==> src/rtl/siso_shift_ctrl.sv <==
// siso_shift_ctrl: serializes a word into the shift chain, then reads it back, returns it and flags mismatches
module siso_shift_ctrl #(
    parameter int WIDTH       = 8,
    parameter int HOLD_CYCLES = 2,
    parameter int LSB_FIRST   = 0
) (
    input  logic                       clk,
    input  logic                       rst_n,
    input  logic                       in_valid,
    output logic                       in_ready,
    input  logic [WIDTH-1:0]           in_data,
    output logic                       sr_d,
    output logic                       sr_en,
    input  logic [WIDTH-1:0]           sr_q,
    output logic                       out_valid,
    input  logic                       out_ready,
    output logic [WIDTH-1:0]           out_data,
    output logic                       busy,
    output logic [$clog2(WIDTH+1)-1:0] bit_cnt,
    output logic                       err,
    input  logic                       err_clr
);
    localparam int CW = $clog2(WIDTH + 1);
    localparam int IW = $clog2(WIDTH);
    localparam int HW = $clog2(HOLD_CYCLES + 1);

    typedef enum logic [1:0] {IDLE, SHIFT, HOLD, OUT} state_t;

    state_t           state;
    logic [WIDTH-1:0] shadow, rev_in, rev_sh, ord_in, ord_sh, expected;
    logic [CW-1:0]    nxt;
    logic [HW-1:0]    hold_cnt;

    for (genvar i = 0; i < WIDTH; i++) begin : g_rev
        assign rev_in[i] = in_data[WIDTH-1-i];
        assign rev_sh[i] = shadow[WIDTH-1-i];
    end

    // ord_* hold the bits in transmit order, so bit k of the word goes out on shift k
    assign ord_in   = LSB_FIRST != 0 ? in_data : rev_in;
    assign ord_sh   = LSB_FIRST != 0 ? shadow : rev_sh;
    // the first bit shifted lands in the last stage, so MSB-first reads back unchanged
    assign expected = LSB_FIRST != 0 ? rev_sh : shadow;
    assign nxt      = bit_cnt + 1'b1;

    // sequencing FSM; every output is registered and prepared one cycle ahead
    always_ff @(posedge clk or negedge rst_n) begin
        if (!rst_n) begin
            state     <= IDLE;
            in_ready  <= 1'b1;
            sr_d      <= 1'b0;
            sr_en     <= 1'b0;
            out_valid <= 1'b0;
            out_data  <= '0;
            busy      <= 1'b0;
            bit_cnt   <= '0;
            err       <= 1'b0;
            shadow    <= '0;
            hold_cnt  <= '0;
        end else begin
            err <= err & ~err_clr;
            case (state)
                IDLE: if (in_valid) begin
                    shadow   <= in_data;
                    bit_cnt  <= '0;
                    sr_en    <= 1'b1;
                    sr_d     <= ord_in[0];
                    in_ready <= 1'b0;
                    busy     <= 1'b1;
                    state    <= SHIFT;
                end
                SHIFT: begin
                    bit_cnt <= nxt;
                    if (bit_cnt == CW'(WIDTH - 1)) begin
                        sr_en    <= 1'b0;
                        sr_d     <= 1'b0;
                        hold_cnt <= '0;
                        state    <= HOLD;
                    end else begin
                        sr_d <= ord_sh[nxt[IW-1:0]];
                    end
                end
                HOLD: if (hold_cnt == HW'(HOLD_CYCLES - 1)) begin
                    out_data  <= sr_q;
                    out_valid <= 1'b1;
                    if (sr_q != expected) err <= 1'b1;
                    state     <= OUT;
                end else begin
                    hold_cnt <= hold_cnt + 1'b1;
                end
                OUT: if (out_ready) begin
                    out_valid <= 1'b0;
                    in_ready  <= 1'b1;
                    busy      <= 1'b0;
                    bit_cnt   <= '0;
                    state     <= IDLE;
                end
                default: state <= IDLE;
            endcase
        end
    end
endmodule

==> config.mk <==
export PLATFORM = asap7
export DESIGN_NAME = siso_shift_ctrl
export DESIGN_NICKNAME = d
export VERILOG_FILES = /design/src/rtl/siso_shift_ctrl.sv
export SDC_FILE = /design/constraint.sdc
export NUM_CORES = 1
export LEC_CHECK = 0
export BUFFER_PORTS_ARGS = -buffer_cell BUFx2_ASAP7_75t_R
export CAP_MARGIN = 20
export CORE_MARGIN = 2
export CORE_UTILIZATION = 55
export CORNER = BC
export DETAILED_ROUTE_END_ITERATION = 8
export HOLD_SLACK_MARGIN = 12.0
export PLACE_DENSITY = 0.84
export REMOVE_ABC_BUFFERS = 1
export SLEW_MARGIN = 20
export SYNTH_ARGS = -nofsm -noshare
export SYNTH_HDL_FRONTEND = slang
export SYNTH_SLANG_ARGS = --single-unit
==> constraint.sdc <==
# times in ps, capacitances in fF
create_clock -name clk -period 210 [get_ports clk]
set_input_delay 10.5 -clock clk [delete_from_list [all_inputs] [get_ports clk]]
set_output_delay 10.5 -clock clk [all_outputs]
set_load 0.5 [all_outputs]
==> results of run 1 <==
worst max-delay path, delay by kind of cell, from the launching register on:
family / cells / cell delay, ps
DFF: 1 / 68
and+or+nand+nor: 2 / 49
buffers and inverters: 2 / 38
AOI/OAI and AO/OA: 1 / 17
sequential cells by signal, indices dropped and copies added (netlist names):
register / cells
bit_cnt: 4
busy: 1
err: 1
expected: 8
hold_cnt: 2
in_ready: 1
out_data: 8
out_valid: 1
sr_d: 1
sr_en: 1
state: 2
where the power goes:
group          switching, mW  internal [mW]  total (mW)
Clock                 0.0728         0.0959       0.169
Sequential            0.0945          0.351       0.445
Combinational          0.265          0.380       0.644
cells by family after synthesis:
kind of cell,after synthesis
buffers and inverters,36
other,1
DFF,30
AOI/OAI and AO/OA,43
xor gates and xnor gates,10
and+or+nand+nor,37
area by class of cell:
type,instances,share of cell area
multi-input combinational,90,0.291
sequential,30,0.342
timing repair buffer,101,0.224
tap,46,0.0404
inverter,28,0.0373
tie,30,0.0395
clock buffer,7,0.0250
synth_stat cells:
library cell / instances
OAI21x1_ASAP7_75t_R: 4
BUFx2_ASAP7_75t_R: 3
BUFx3_ASAP7_75t_R: 4
OAI22x1_ASAP7_75t_R: 4
OR4x2_ASAP7_75t_R: 1
OA21x2_ASAP7_75t_R: 10
AO32x1_ASAP7_75t_R: 1
AND2x2_ASAP7_75t_R: 2
BUFx6f_ASAP7_75t_R: 1
OR3x1_ASAP7_75t_R: 3
DFFASRHQNx1_ASAP7_75t_R: 30
OA211x2_ASAP7_75t_R: 9
NAND2x1_ASAP7_75t_R: 16
OR2x2_ASAP7_75t_R: 1
OR3x2_ASAP7_75t_R: 1
XOR2x2_ASAP7_75t_R: 8
INVx2_ASAP7_75t_R: 1
AND5x1_ASAP7_75t_R: 1
NOR2x1_ASAP7_75t_R: 8
AND3x1_ASAP7_75t_R: 1
OR4x1_ASAP7_75t_R: 1
OA31x2_ASAP7_75t_R: 1
AO21x2_ASAP7_75t_R: 1
XNOR2x2_ASAP7_75t_R: 2
INVx1_ASAP7_75t_R: 27
TIEHIx1_ASAP7_75t_R: 1
AND4x1_ASAP7_75t_R: 1
AO21x1_ASAP7_75t_R: 13
AND4x2_ASAP7_75t_R: 1
layout by cell type, fill, tap and decap left out, drive strengths merged, types with 2 or more instances in the layout:
master	instances
OAI21	4
AND4	2
OA21	10
AND2	2
BUF	108
OAI22	4
OR4	2
INV	28
TIEHI	30
XOR2	8
OA211	9
NAND2	16
DFFASRHQN	30
XNOR2	2
AO21	14
OR3	4
NOR2	8
path summary, 6_finish.rpt:
| kind | cells past startpoint | startpoint | to |
|---|---|---|---|
| max | 5 | state[1] | out_data[1] |
| min | 4 | sr_q[2] | out_data[2] |
| max reg2reg | 5 | state[1] | out_data[1] |
| min reg2reg | 1 | in_ready | in_ready |
| max in group asynchronous | 6 | rst_n | expected[7] |
| min in group asynchronous | 6 | rst_n | in_ready |
layer usage:
layer / routed length [um] / global-route usage
M6: 0 / 0
M2: 188 / 0.118
M5: 30 / 0.0281
M3: 315 / 0.141
M7: 0 / 0
M4: 48 / 0.0211
per-stage QoR:
| stage | setup WS [ps] | total power, mW | hold WS, ps | area (um2) |
|---|---|---|---|---|
| floorplan | 13.9 | 0.873 | -15.3 | 23.6 |
| global placement | 34.8 | 1.01 | 16.9 | 28.2 |
| detailed placement | 30.3 | 1.02 | 17.3 | 28.2 |
| CTS | 26.2 | 1.25 | 12.1 | 33.0 |
| global route | 16.6 | 1.30 | 12.1 | 33.2 |
| finish | 19.8 | 1.26 | 13.5 | 33.2 |
==> run summary, run 1 <==
clock slew at the register clock pins of the worst setup and hold paths -> 21 ps
top cells by area, synth -> DFFASRHQNx1_ASAP7_75t_R (49%), NAND2x1_ASAP7_75t_R (6.1%), XOR2x2_ASAP7_75t_R (5.6%)
FF/Latch Area -> 11.4 um2
share of synthesized cell area in full adder, half adder and majority cells -> 0
number of remaining DRC errors -> 0
final worst path period need -> 190 ps
CTS Hold Bufs -> 54
cell count after placement -> 268
Via Count -> 1949
routability congestion estimate from global placement -> 0.524
Util after Layout -> 0.839
unrepaired setup endpoints after global routing -> false
width of the die -> 10.5 um
simple-gate share of the synthesized area -> 0.146
count of filler cells inserted in the layout -> 169
max-cap check violation count -> 0
fmax -> 5260 MHz
number of clock sinks seen by CTS -> 30
GR Util All Layers -> 0.0636
level count of the clock H-tree -> 2
reg-to-reg slack, setup -> 20 ps
share of the yosys chip area belonging to registers -> 0.494
Worst VDD drop -> 0.0125 V
antenna cell count -> 0
Startpoint Class -> flip-flop
core region area -> 39.6 um2
number of hold violations in the final report -> 0
post-layout net count -> 307
Max Buffers Root-to-Sink -> 2
Unique masters post-synth -> 29
vertical extent of the die -> 10.5 um
total power per unit cell area -> 37900 nW/um2
residual overflow from global routing -> 0
result of the run -> finished clean
delay of the slowest cell on the worst path -> 68 ps
final non-filler cell total -> 332
post-synthesis area per instance -> 0.147 um2
final antenna-violating net count -> 0
Tightest Hold Check Type -> in -> reg
IO buf count -> 38
average routed wire per standard cell -> 1.75 um
Setup Viol. Count Final -> 0
average vias per placed instance -> 5.87
starting utilization of the core area -> 0.582
detailed-route wire length -> 582 um
worst-case headroom to the max-slew limit -> 0.676
First-pass DRT Iterations -> 4
Critical Path RT -> 234 ps
dominant combinational cell family by area after synthesis -> compound AO/OA/AOI/OAI gates
worst slew pin tran -> 104 ps
kind of critical path -> reg -> reg
area leader, netlist -> DFFASRHQNx1_ASAP7_75t_R
worst-skew pair later-pin latency -> 36 ps
ratio of cells with drive above 1 in the final layout -> 0.510
largest net degree at the start of global routing -> 30
highest fanout seen on the critical path -> 17
number of placement rows -> 23
synthesized instance count -> 157
number of violations reported at the end of detailed-routing iteration 0 -> 64
cells along the critical path -> OR4x1, BUFx3, NAND2x1, OA21x2, BUFx2
Root Buffer -> BUFx2_ASAP7_75t_R
Final period util -> 0.906
via count of the first global-routing pass -> 1879
total number of yosys warnings -> 1
final setup skew -> 2.66 ps
count of boundary I/O pins -> 39
number of pins exceeding their max-slew limit in the final report -> 0
kind of end point of the critical path -> flip-flop
Resize count post-CTS -> 0
HPWL after detailed placement -> 371 um
final total negative setup slack -> 0 ps
synthesis-to-finish area growth -> 44.2%
Netlist Area Pre-Place -> 23.0 um2
TritonCTS Buffers -> 5
combined area of the multi-input logic cells -> 9.67 um2
Post-CTS Repair Setup Buffers -> 0
slowest CP cell -> DFFASRHQNx1_ASAP7_75t_R
arrival time worst endpoint -> 215 ps
compound-gate portion of the synthesized area -> 0.204
#FFs+latches synth -> 30
TritonCTS clock tree -> done
Yosys top cell area share -> 0.494
xor/xnor cell area share of the yosys netlist -> 0.0696
DIE AREA -> 110 um2
leakage -> 16.4 nW
wire length of the first global-routing pass -> 895 um
Note: power is estimated with default switching activity, not from simulation.
==> run 2, diff against run 1 <==
--- a/config.mk
+++ b/config.mk
@@ -5,6 +5,7 @@
 export SDC_FILE = /design/constraint.sdc
 export NUM_CORES = 1
 export LEC_CHECK = 0
+export ABC_AREA = 1
 export BUFFER_PORTS_ARGS = -buffer_cell BUFx2_ASAP7_75t_R
 export CAP_MARGIN = 20
 export CORE_MARGIN = 2
==> run summary, run 2 <==
width of the die -> 10.7 um
critical register-to-register path startpoint -> state[0]
Main synth FF type -> DFFASRHQNx1_ASAP7_75t_R
ratio of cells with drive above 1 in the final layout -> 0.437
core region area -> 43.0 um2
result of the run -> finished clean
xor/xnor cell area share of the yosys netlist -> 0.0648
number of hold violations in the final report -> 0
Worst VDD drop -> 0.00747 V
Post-CTS Repair Setup Buffers -> 0
Netlist Area Pre-Place -> 24.8 um2
post-layout net count -> 329
final setup skew -> 2.47 ps
Via Count -> 1934
average vias per placed instance -> 5.42
Critical Path RT -> 234 ps
reg-to-reg slack, setup -> 24 ps
Max Buffers Root-to-Sink -> 2
delay of the slowest cell on the worst path -> 61 ps
share of synthesized cell area in full adder, half adder and majority cells -> 0
cell count after placement -> 287
final worst path period need -> 186 ps
highest fanout seen on the critical path -> 18
worst reg2reg path endpoint -> out_data[1]
worst-skew pair later-pin latency -> 36 ps
total number of yosys warnings -> 1
worst-case headroom to the max-slew limit -> 0.683
number of clock sinks seen by CTS -> 30
max-cap check violation count -> 0
kind of critical path -> reg -> reg
compound-gate portion of the synthesized area -> 0.150
worst slew pin tran -> 101 ps
leakage -> 17.1 nW
detailed-route wire length -> 521 um
IO buf count -> 38
kind of end point of the critical path -> flip-flop
Setup Viol. Count Final -> 0
average routed wire per standard cell -> 1.46 um
dominant combinational cell family by area after synthesis -> simple AND/OR/NAND/NOR gates
final non-filler cell total -> 357
leading cell types by count after synthesis -> INVx1_ASAP7_75t_R (33), DFFASRHQNx1_ASAP7_75t_R (30), NOR2x1_ASAP7_75t_R (30)
Worst Setup EP -> out_data[1]
count of boundary I/O pins -> 39
commonest non-fill, non-tap cells in the layout -> BUFx2_ASAP7_75t_R (106), INVx1_ASAP7_75t_R (33), NOR2x1_ASAP7_75t_R (30), DFFASRHQNx1_ASAP7_75t_R (30), TIEHIx1_ASAP7_75t_R (30)
area leader, netlist -> DFFASRHQNx1_ASAP7_75t_R
starting utilization of the core area -> 0.575
share of the yosys chip area belonging to registers -> 0.459
DIE AREA -> 115 um2
most common cell in the netlist -> INVx1_ASAP7_75t_R
number of violations reported at the end of detailed-routing iteration 0 -> 37
number of placement rows -> 24
First-pass DRT Iterations -> 3
wire length of the first global-routing pass -> 841 um
number of pins exceeding their max-slew limit in the final report -> 0
residual overflow from global routing -> 0
unrepaired setup endpoints after global routing -> false
synthesis-to-finish area growth -> 41.2%
Tightest Hold Check Type -> in -> async
GR Util All Layers -> 0.0581
slowest CP cell -> DFFASRHQNx1_ASAP7_75t_R
placement-stage worst setup slack -> 31.2 ps
Root Buffer -> BUFx2_ASAP7_75t_R
vertical extent of the die -> 10.7 um
cells along the critical path -> NAND2x1, NOR2x2, NOR2x1, AO21x1, BUFx2
Resize count post-CTS -> 0
TritonCTS Buffers -> 5
arrival time worst endpoint -> 210 ps
top cells by area, synth -> DFFASRHQNx1_ASAP7_75t_R (46%), NOR2x1_ASAP7_75t_R (11%), AO21x1_ASAP7_75t_R (7.8%)
clock slew at the register clock pins of the worst setup and hold paths -> 21 ps
routability congestion estimate from global placement -> 0.542
simple-gate share of the synthesized area -> 0.221
reg2reg path depth -> 5
origin of the worst setup path -> state[0]
Final period util -> 0.885
CTS Hold Bufs -> 62
Startpoint Class -> flip-flop
fmax -> 5380 MHz
total power per unit cell area -> 38000 nW/um2
post-synthesis area per instance -> 0.141 um2
final setup slack of the worst path -> 24.1 ps
synthesized instance count -> 175
HPWL after detailed placement -> 352 um
most common cell after layout, fill and taps aside -> BUFx2_ASAP7_75t_R
Unique masters post-synth -> 24
level count of the clock H-tree -> 2
number of remaining DRC errors -> 0
#FFs+latches synth -> 30
via count of the first global-routing pass -> 1873
largest net degree at the start of global routing -> 30
Yosys top cell area share -> 0.459
antenna cell count -> 0
final total negative setup slack -> 0 ps
share of async-settable or async-resettable flops after synthesis -> 1.00
TritonCTS clock tree -> done
final antenna-violating net count -> 0
-- run 2: cell count changes after synthesis, sizes merged, moves of 6 or more --
cell,change
INV,+9
XNOR2,+7
OA21,-7
NOR2,+25
AO21,+8
NAND2,-6
OA211,-9
XOR2,-7
-- run 2: worst min path at each step --
| stage | from | to | slack, ps |
|---|---|---|---|
| final | rst_n | in_ready | 19 |
| after global routing | in_data[4] | expected[4] | 19 |
| after detailed placement | err_clr | err | 18 |
| after CTS | rst_n | in_ready | 16 |
| after global placement | err_clr | err | 18 |
| after floorplan | rst_n | in_ready | -15 |
-- run 2: metal layers --
| layer | up-vias | GRT usage | wire length (um) |
|---|---|---|---|
| M1 | 769 | - | - |
| M2 | 1028 | 0.108 | 180 |
| M3 | 107 | 0.127 | 269 |
| M4 | 30 | 0.0251 | 44 |
| M5 | 0 | 0.0217 | 26 |
| M6 | 0 | 0 | 0 |
| M7 | - | 0 | 0 |
-- run 2: logic make-up after synthesis --
logic type             count (synthesis)
XOR/XNOR                              10
other                                  1
AO/OA/AOI/OAI                         37
AND/OR/NAND/NOR                       55
flip-flops                            30
buffers and inverters                 42
-- run 2: cell type report --
type | count | area, um2
Sequential cell | 30 | 11.4
Multi-Input combinational cell | 102 | 10.8
Fill cell | 186 | 8.08
Timing Repair Buffer | 102 | 7.46
Inverter | 37 | 1.76
Tap cell | 48 | 1.40
Tie cell | 30 | 1.31
Clock buffer | 8 | 0.846
-- run 2: critical path, delay by kind of cell, from the launching register on --
family	cells	cell delay [ps]
compound gates	1	14
buf+inv	1	13
flops	1	61
simple gates	3	75
-- run 2: metrics by stage --
| step | utilization | hold WS, ps | total power [mW] | area (um2) |
|---|---|---|---|---|
| after floorplan | - | -15.3 | 0.933 | 25.3 |
| after global placement | 0.688 | 18.4 | 1.05 | 29.6 |
| after detailed placement | 0.688 | 18.5 | 1.06 | 29.6 |
| after CTS | 0.812 | 16.3 | 1.32 | 35.0 |
| after global routing | 0.812 | 18.6 | 1.37 | 35.0 |
| final | 0.812 | 18.5 | 1.33 | 35.0 |
-- run 2: report_power, final --
group	switching, mW	total, mW	internal, mW
Combinational	0.345	0.721	0.376
Sequential	0.0991	0.443	0.344
Clock	0.0726	0.164	0.0912
Total	0.517	1.33	0.811
==> run 3, diff against run 2 <==
==> constraint.sdc (replaced) <==
# times in ps, capacitances in fF
create_clock -name clk -period 225 [get_ports clk]
set_input_delay 11.25 -clock clk [delete_from_list [all_inputs] [get_ports clk]]
set_output_delay 11.25 -clock clk [all_outputs]
set_load 0.5 [all_outputs]
==> run summary, run 3 (synthesized netlist as in run 2, its figures left out) <==
result of the run -> finished clean
final antenna-violating net count -> 0
Final period util -> 0.828
Post-CTS Repair Setup Buffers -> 0
most common cell after layout, fill and taps aside -> BUFx2_ASAP7_75t_R
starting utilization of the core area -> 0.575
highest fanout seen on the critical path -> 18
arrival time worst endpoint -> 210 ps
kind of end point of the critical path -> flip-flop
First-pass DRT Iterations -> 2
number of hold violations in the final report -> 0
wire length of the first global-routing pass -> 816 um
Root Buffer -> BUFx2_ASAP7_75t_R
total power per unit cell area -> 35400 nW/um2
fraction of M2 tracks used by global routing -> 0.111
delay of the slowest cell on the worst path -> 61 ps
GR Util All Layers -> 0.0557
max-cap check violation count -> 0
worst hold path depth -> 5
final total negative setup slack -> 0 ps
Tightest Hold Check Type -> in -> reg
unrepaired setup endpoints after global routing -> false
level count of the clock H-tree -> 2
final worst path period need -> 186 ps
IO buf count -> 38
count of filler cells inserted in the layout -> 208
TritonCTS Buffers -> 5
count of boundary I/O pins -> 39
number of pins exceeding their max-slew limit in the final report -> 0
Worst VDD drop -> 0.00733 V
Critical Path RT -> 249 ps
residual overflow from global routing -> 0
kind of critical path -> reg -> reg
ratio of cells with drive above 1 in the final layout -> 0.433
Max Buffers Root-to-Sink -> 2
M4 Usage GRT -> 0.0197
Setup Viol. Count Final -> 0
largest net degree at the start of global routing -> 30
DIE AREA -> 115 um2
number of violations reported at the end of detailed-routing iteration 0 -> 6
average routed wire per standard cell -> 1.40 um
average vias per placed instance -> 5.43
top cell family by delay on the critical path -> simple AND/OR/NAND/NOR gates
number of placement rows -> 24
core region area -> 43.0 um2
clock slew at the register clock pins of the worst setup and hold paths -> 21 ps
HPWL after detailed placement -> 343 um
final setup skew -> 2.88 ps
worst-case headroom to the max-slew limit -> 0.656
vertical extent of the die -> 10.7 um
TritonCTS clock tree -> done
detailed-route wire length -> 497 um
reg2reg path depth -> 5
worst-skew pair later-pin latency -> 37 ps
Via Count -> 1926
leakage -> 17.0 nW
number of remaining DRC errors -> 0
width of the die -> 10.7 um
number of buffers and inverters on the critical path -> 1
final setup slack of the worst path -> 38.7 ps
synthesis-to-finish area growth -> 40.6%
antenna cell count -> 0
cells along the critical path -> NAND2x1, NOR2x2, NOR2x1, AO21x1, BUFx2
post-layout net count -> 327
fmax -> 5370 MHz
number of clock sinks seen by CTS -> 30
via count of the first global-routing pass -> 1872
routability congestion estimate from global placement -> 0.540
placement-stage worst setup slack -> 48.6 ps
cell depth of the worst setup path -> 5
M3 track demand over resource -> 0.112
layer with the highest usage after global routing -> M3
slowest CP cell -> DFFASRHQNx1_ASAP7_75t_R
worst slew pin tran -> 110 ps
Startpoint Class -> flip-flop
commonest non-fill, non-tap cells in the layout -> BUFx2_ASAP7_75t_R (104), INVx1_ASAP7_75t_R (33), NOR2x1_ASAP7_75t_R (30), DFFASRHQNx1_ASAP7_75t_R (30), TIEHIx1_ASAP7_75t_R (30)
==> run 3: final timing paths <==
kind / start / to / slack (ps)
setup reg to reg: state[0] / out_data[3] / 39
hold reg to reg: bit_cnt[3] / bit_cnt[3] / 40
min in group asynchronous: rst_n / in_ready / 19
hold / removal: in_valid / state[0] / 16
setup / recovery: state[0] / out_data[3] / 39
max in group asynchronous: rst_n / state[1] / 151
==> run 3: cell type report <==
| class | count | area [um2] | area share |
|---|---|---|---|
| flip-flops and latches | 30 | 11.4 | 0.327 |
| multi-input cells | 102 | 10.8 | 0.310 |
| repair buffers | 100 | 7.32 | 0.210 |
| inverters | 37 | 1.76 | 0.0507 |
| well taps | 48 | 1.40 | 0.0402 |
| tie cells | 30 | 1.31 | 0.0377 |
| clock buffers | 8 | 0.846 | 0.0243 |
==> run 3: worst reg2reg max path, stage delays in order, from the launching register on <==
cell                     delay (ps)
DFFASRHQNx1_ASAP7_75t_R          61
NAND2x1_ASAP7_75t_R              29
NOR2x2_ASAP7_75t_R               33
NOR2x1_ASAP7_75t_R               22
AO21x1_ASAP7_75t_R               14
BUFx2_ASAP7_75t_R                14
==> run 3: power breakdown <==
group          total (mW)  switching (mW)  internal, mW
Clock               0.152          0.0674        0.0851
Combinational       0.669           0.318         0.350
Sequential          0.411          0.0898         0.321
==> run 3: repair_timing <==
| action | in CTS | in global routing |
|---|---|---|
| setup endpoints to repair | 0 | 0 |
| hold endpoints to repair | 53 | 1 |
| hold buffers | 59 | 1 |
| gates resized for setup | 0 | 0 |
==> run 3: routing by layer <==
layer	part of all wire	wire length, um
M2	0.38	187
M3	0.48	240
M4	0.078	39
M5	0.060	30
M6	0	0
M7	0	0
==> run 3: per-stage QoR <==
step                total power, mW  instances  utilization  hold slack [ps]  area (um2)
finish                         1.23        355        0.809             15.8        34.8
CTS                            1.23        354        0.807             12.2        34.7
detailed placement            0.991        287        0.688             19.3        29.6
global placement              0.982        287        0.688             19.2        29.6
global route                   1.28        355        0.809             15.1        34.8
floorplan                     0.871        199            -            -14.5        25.3
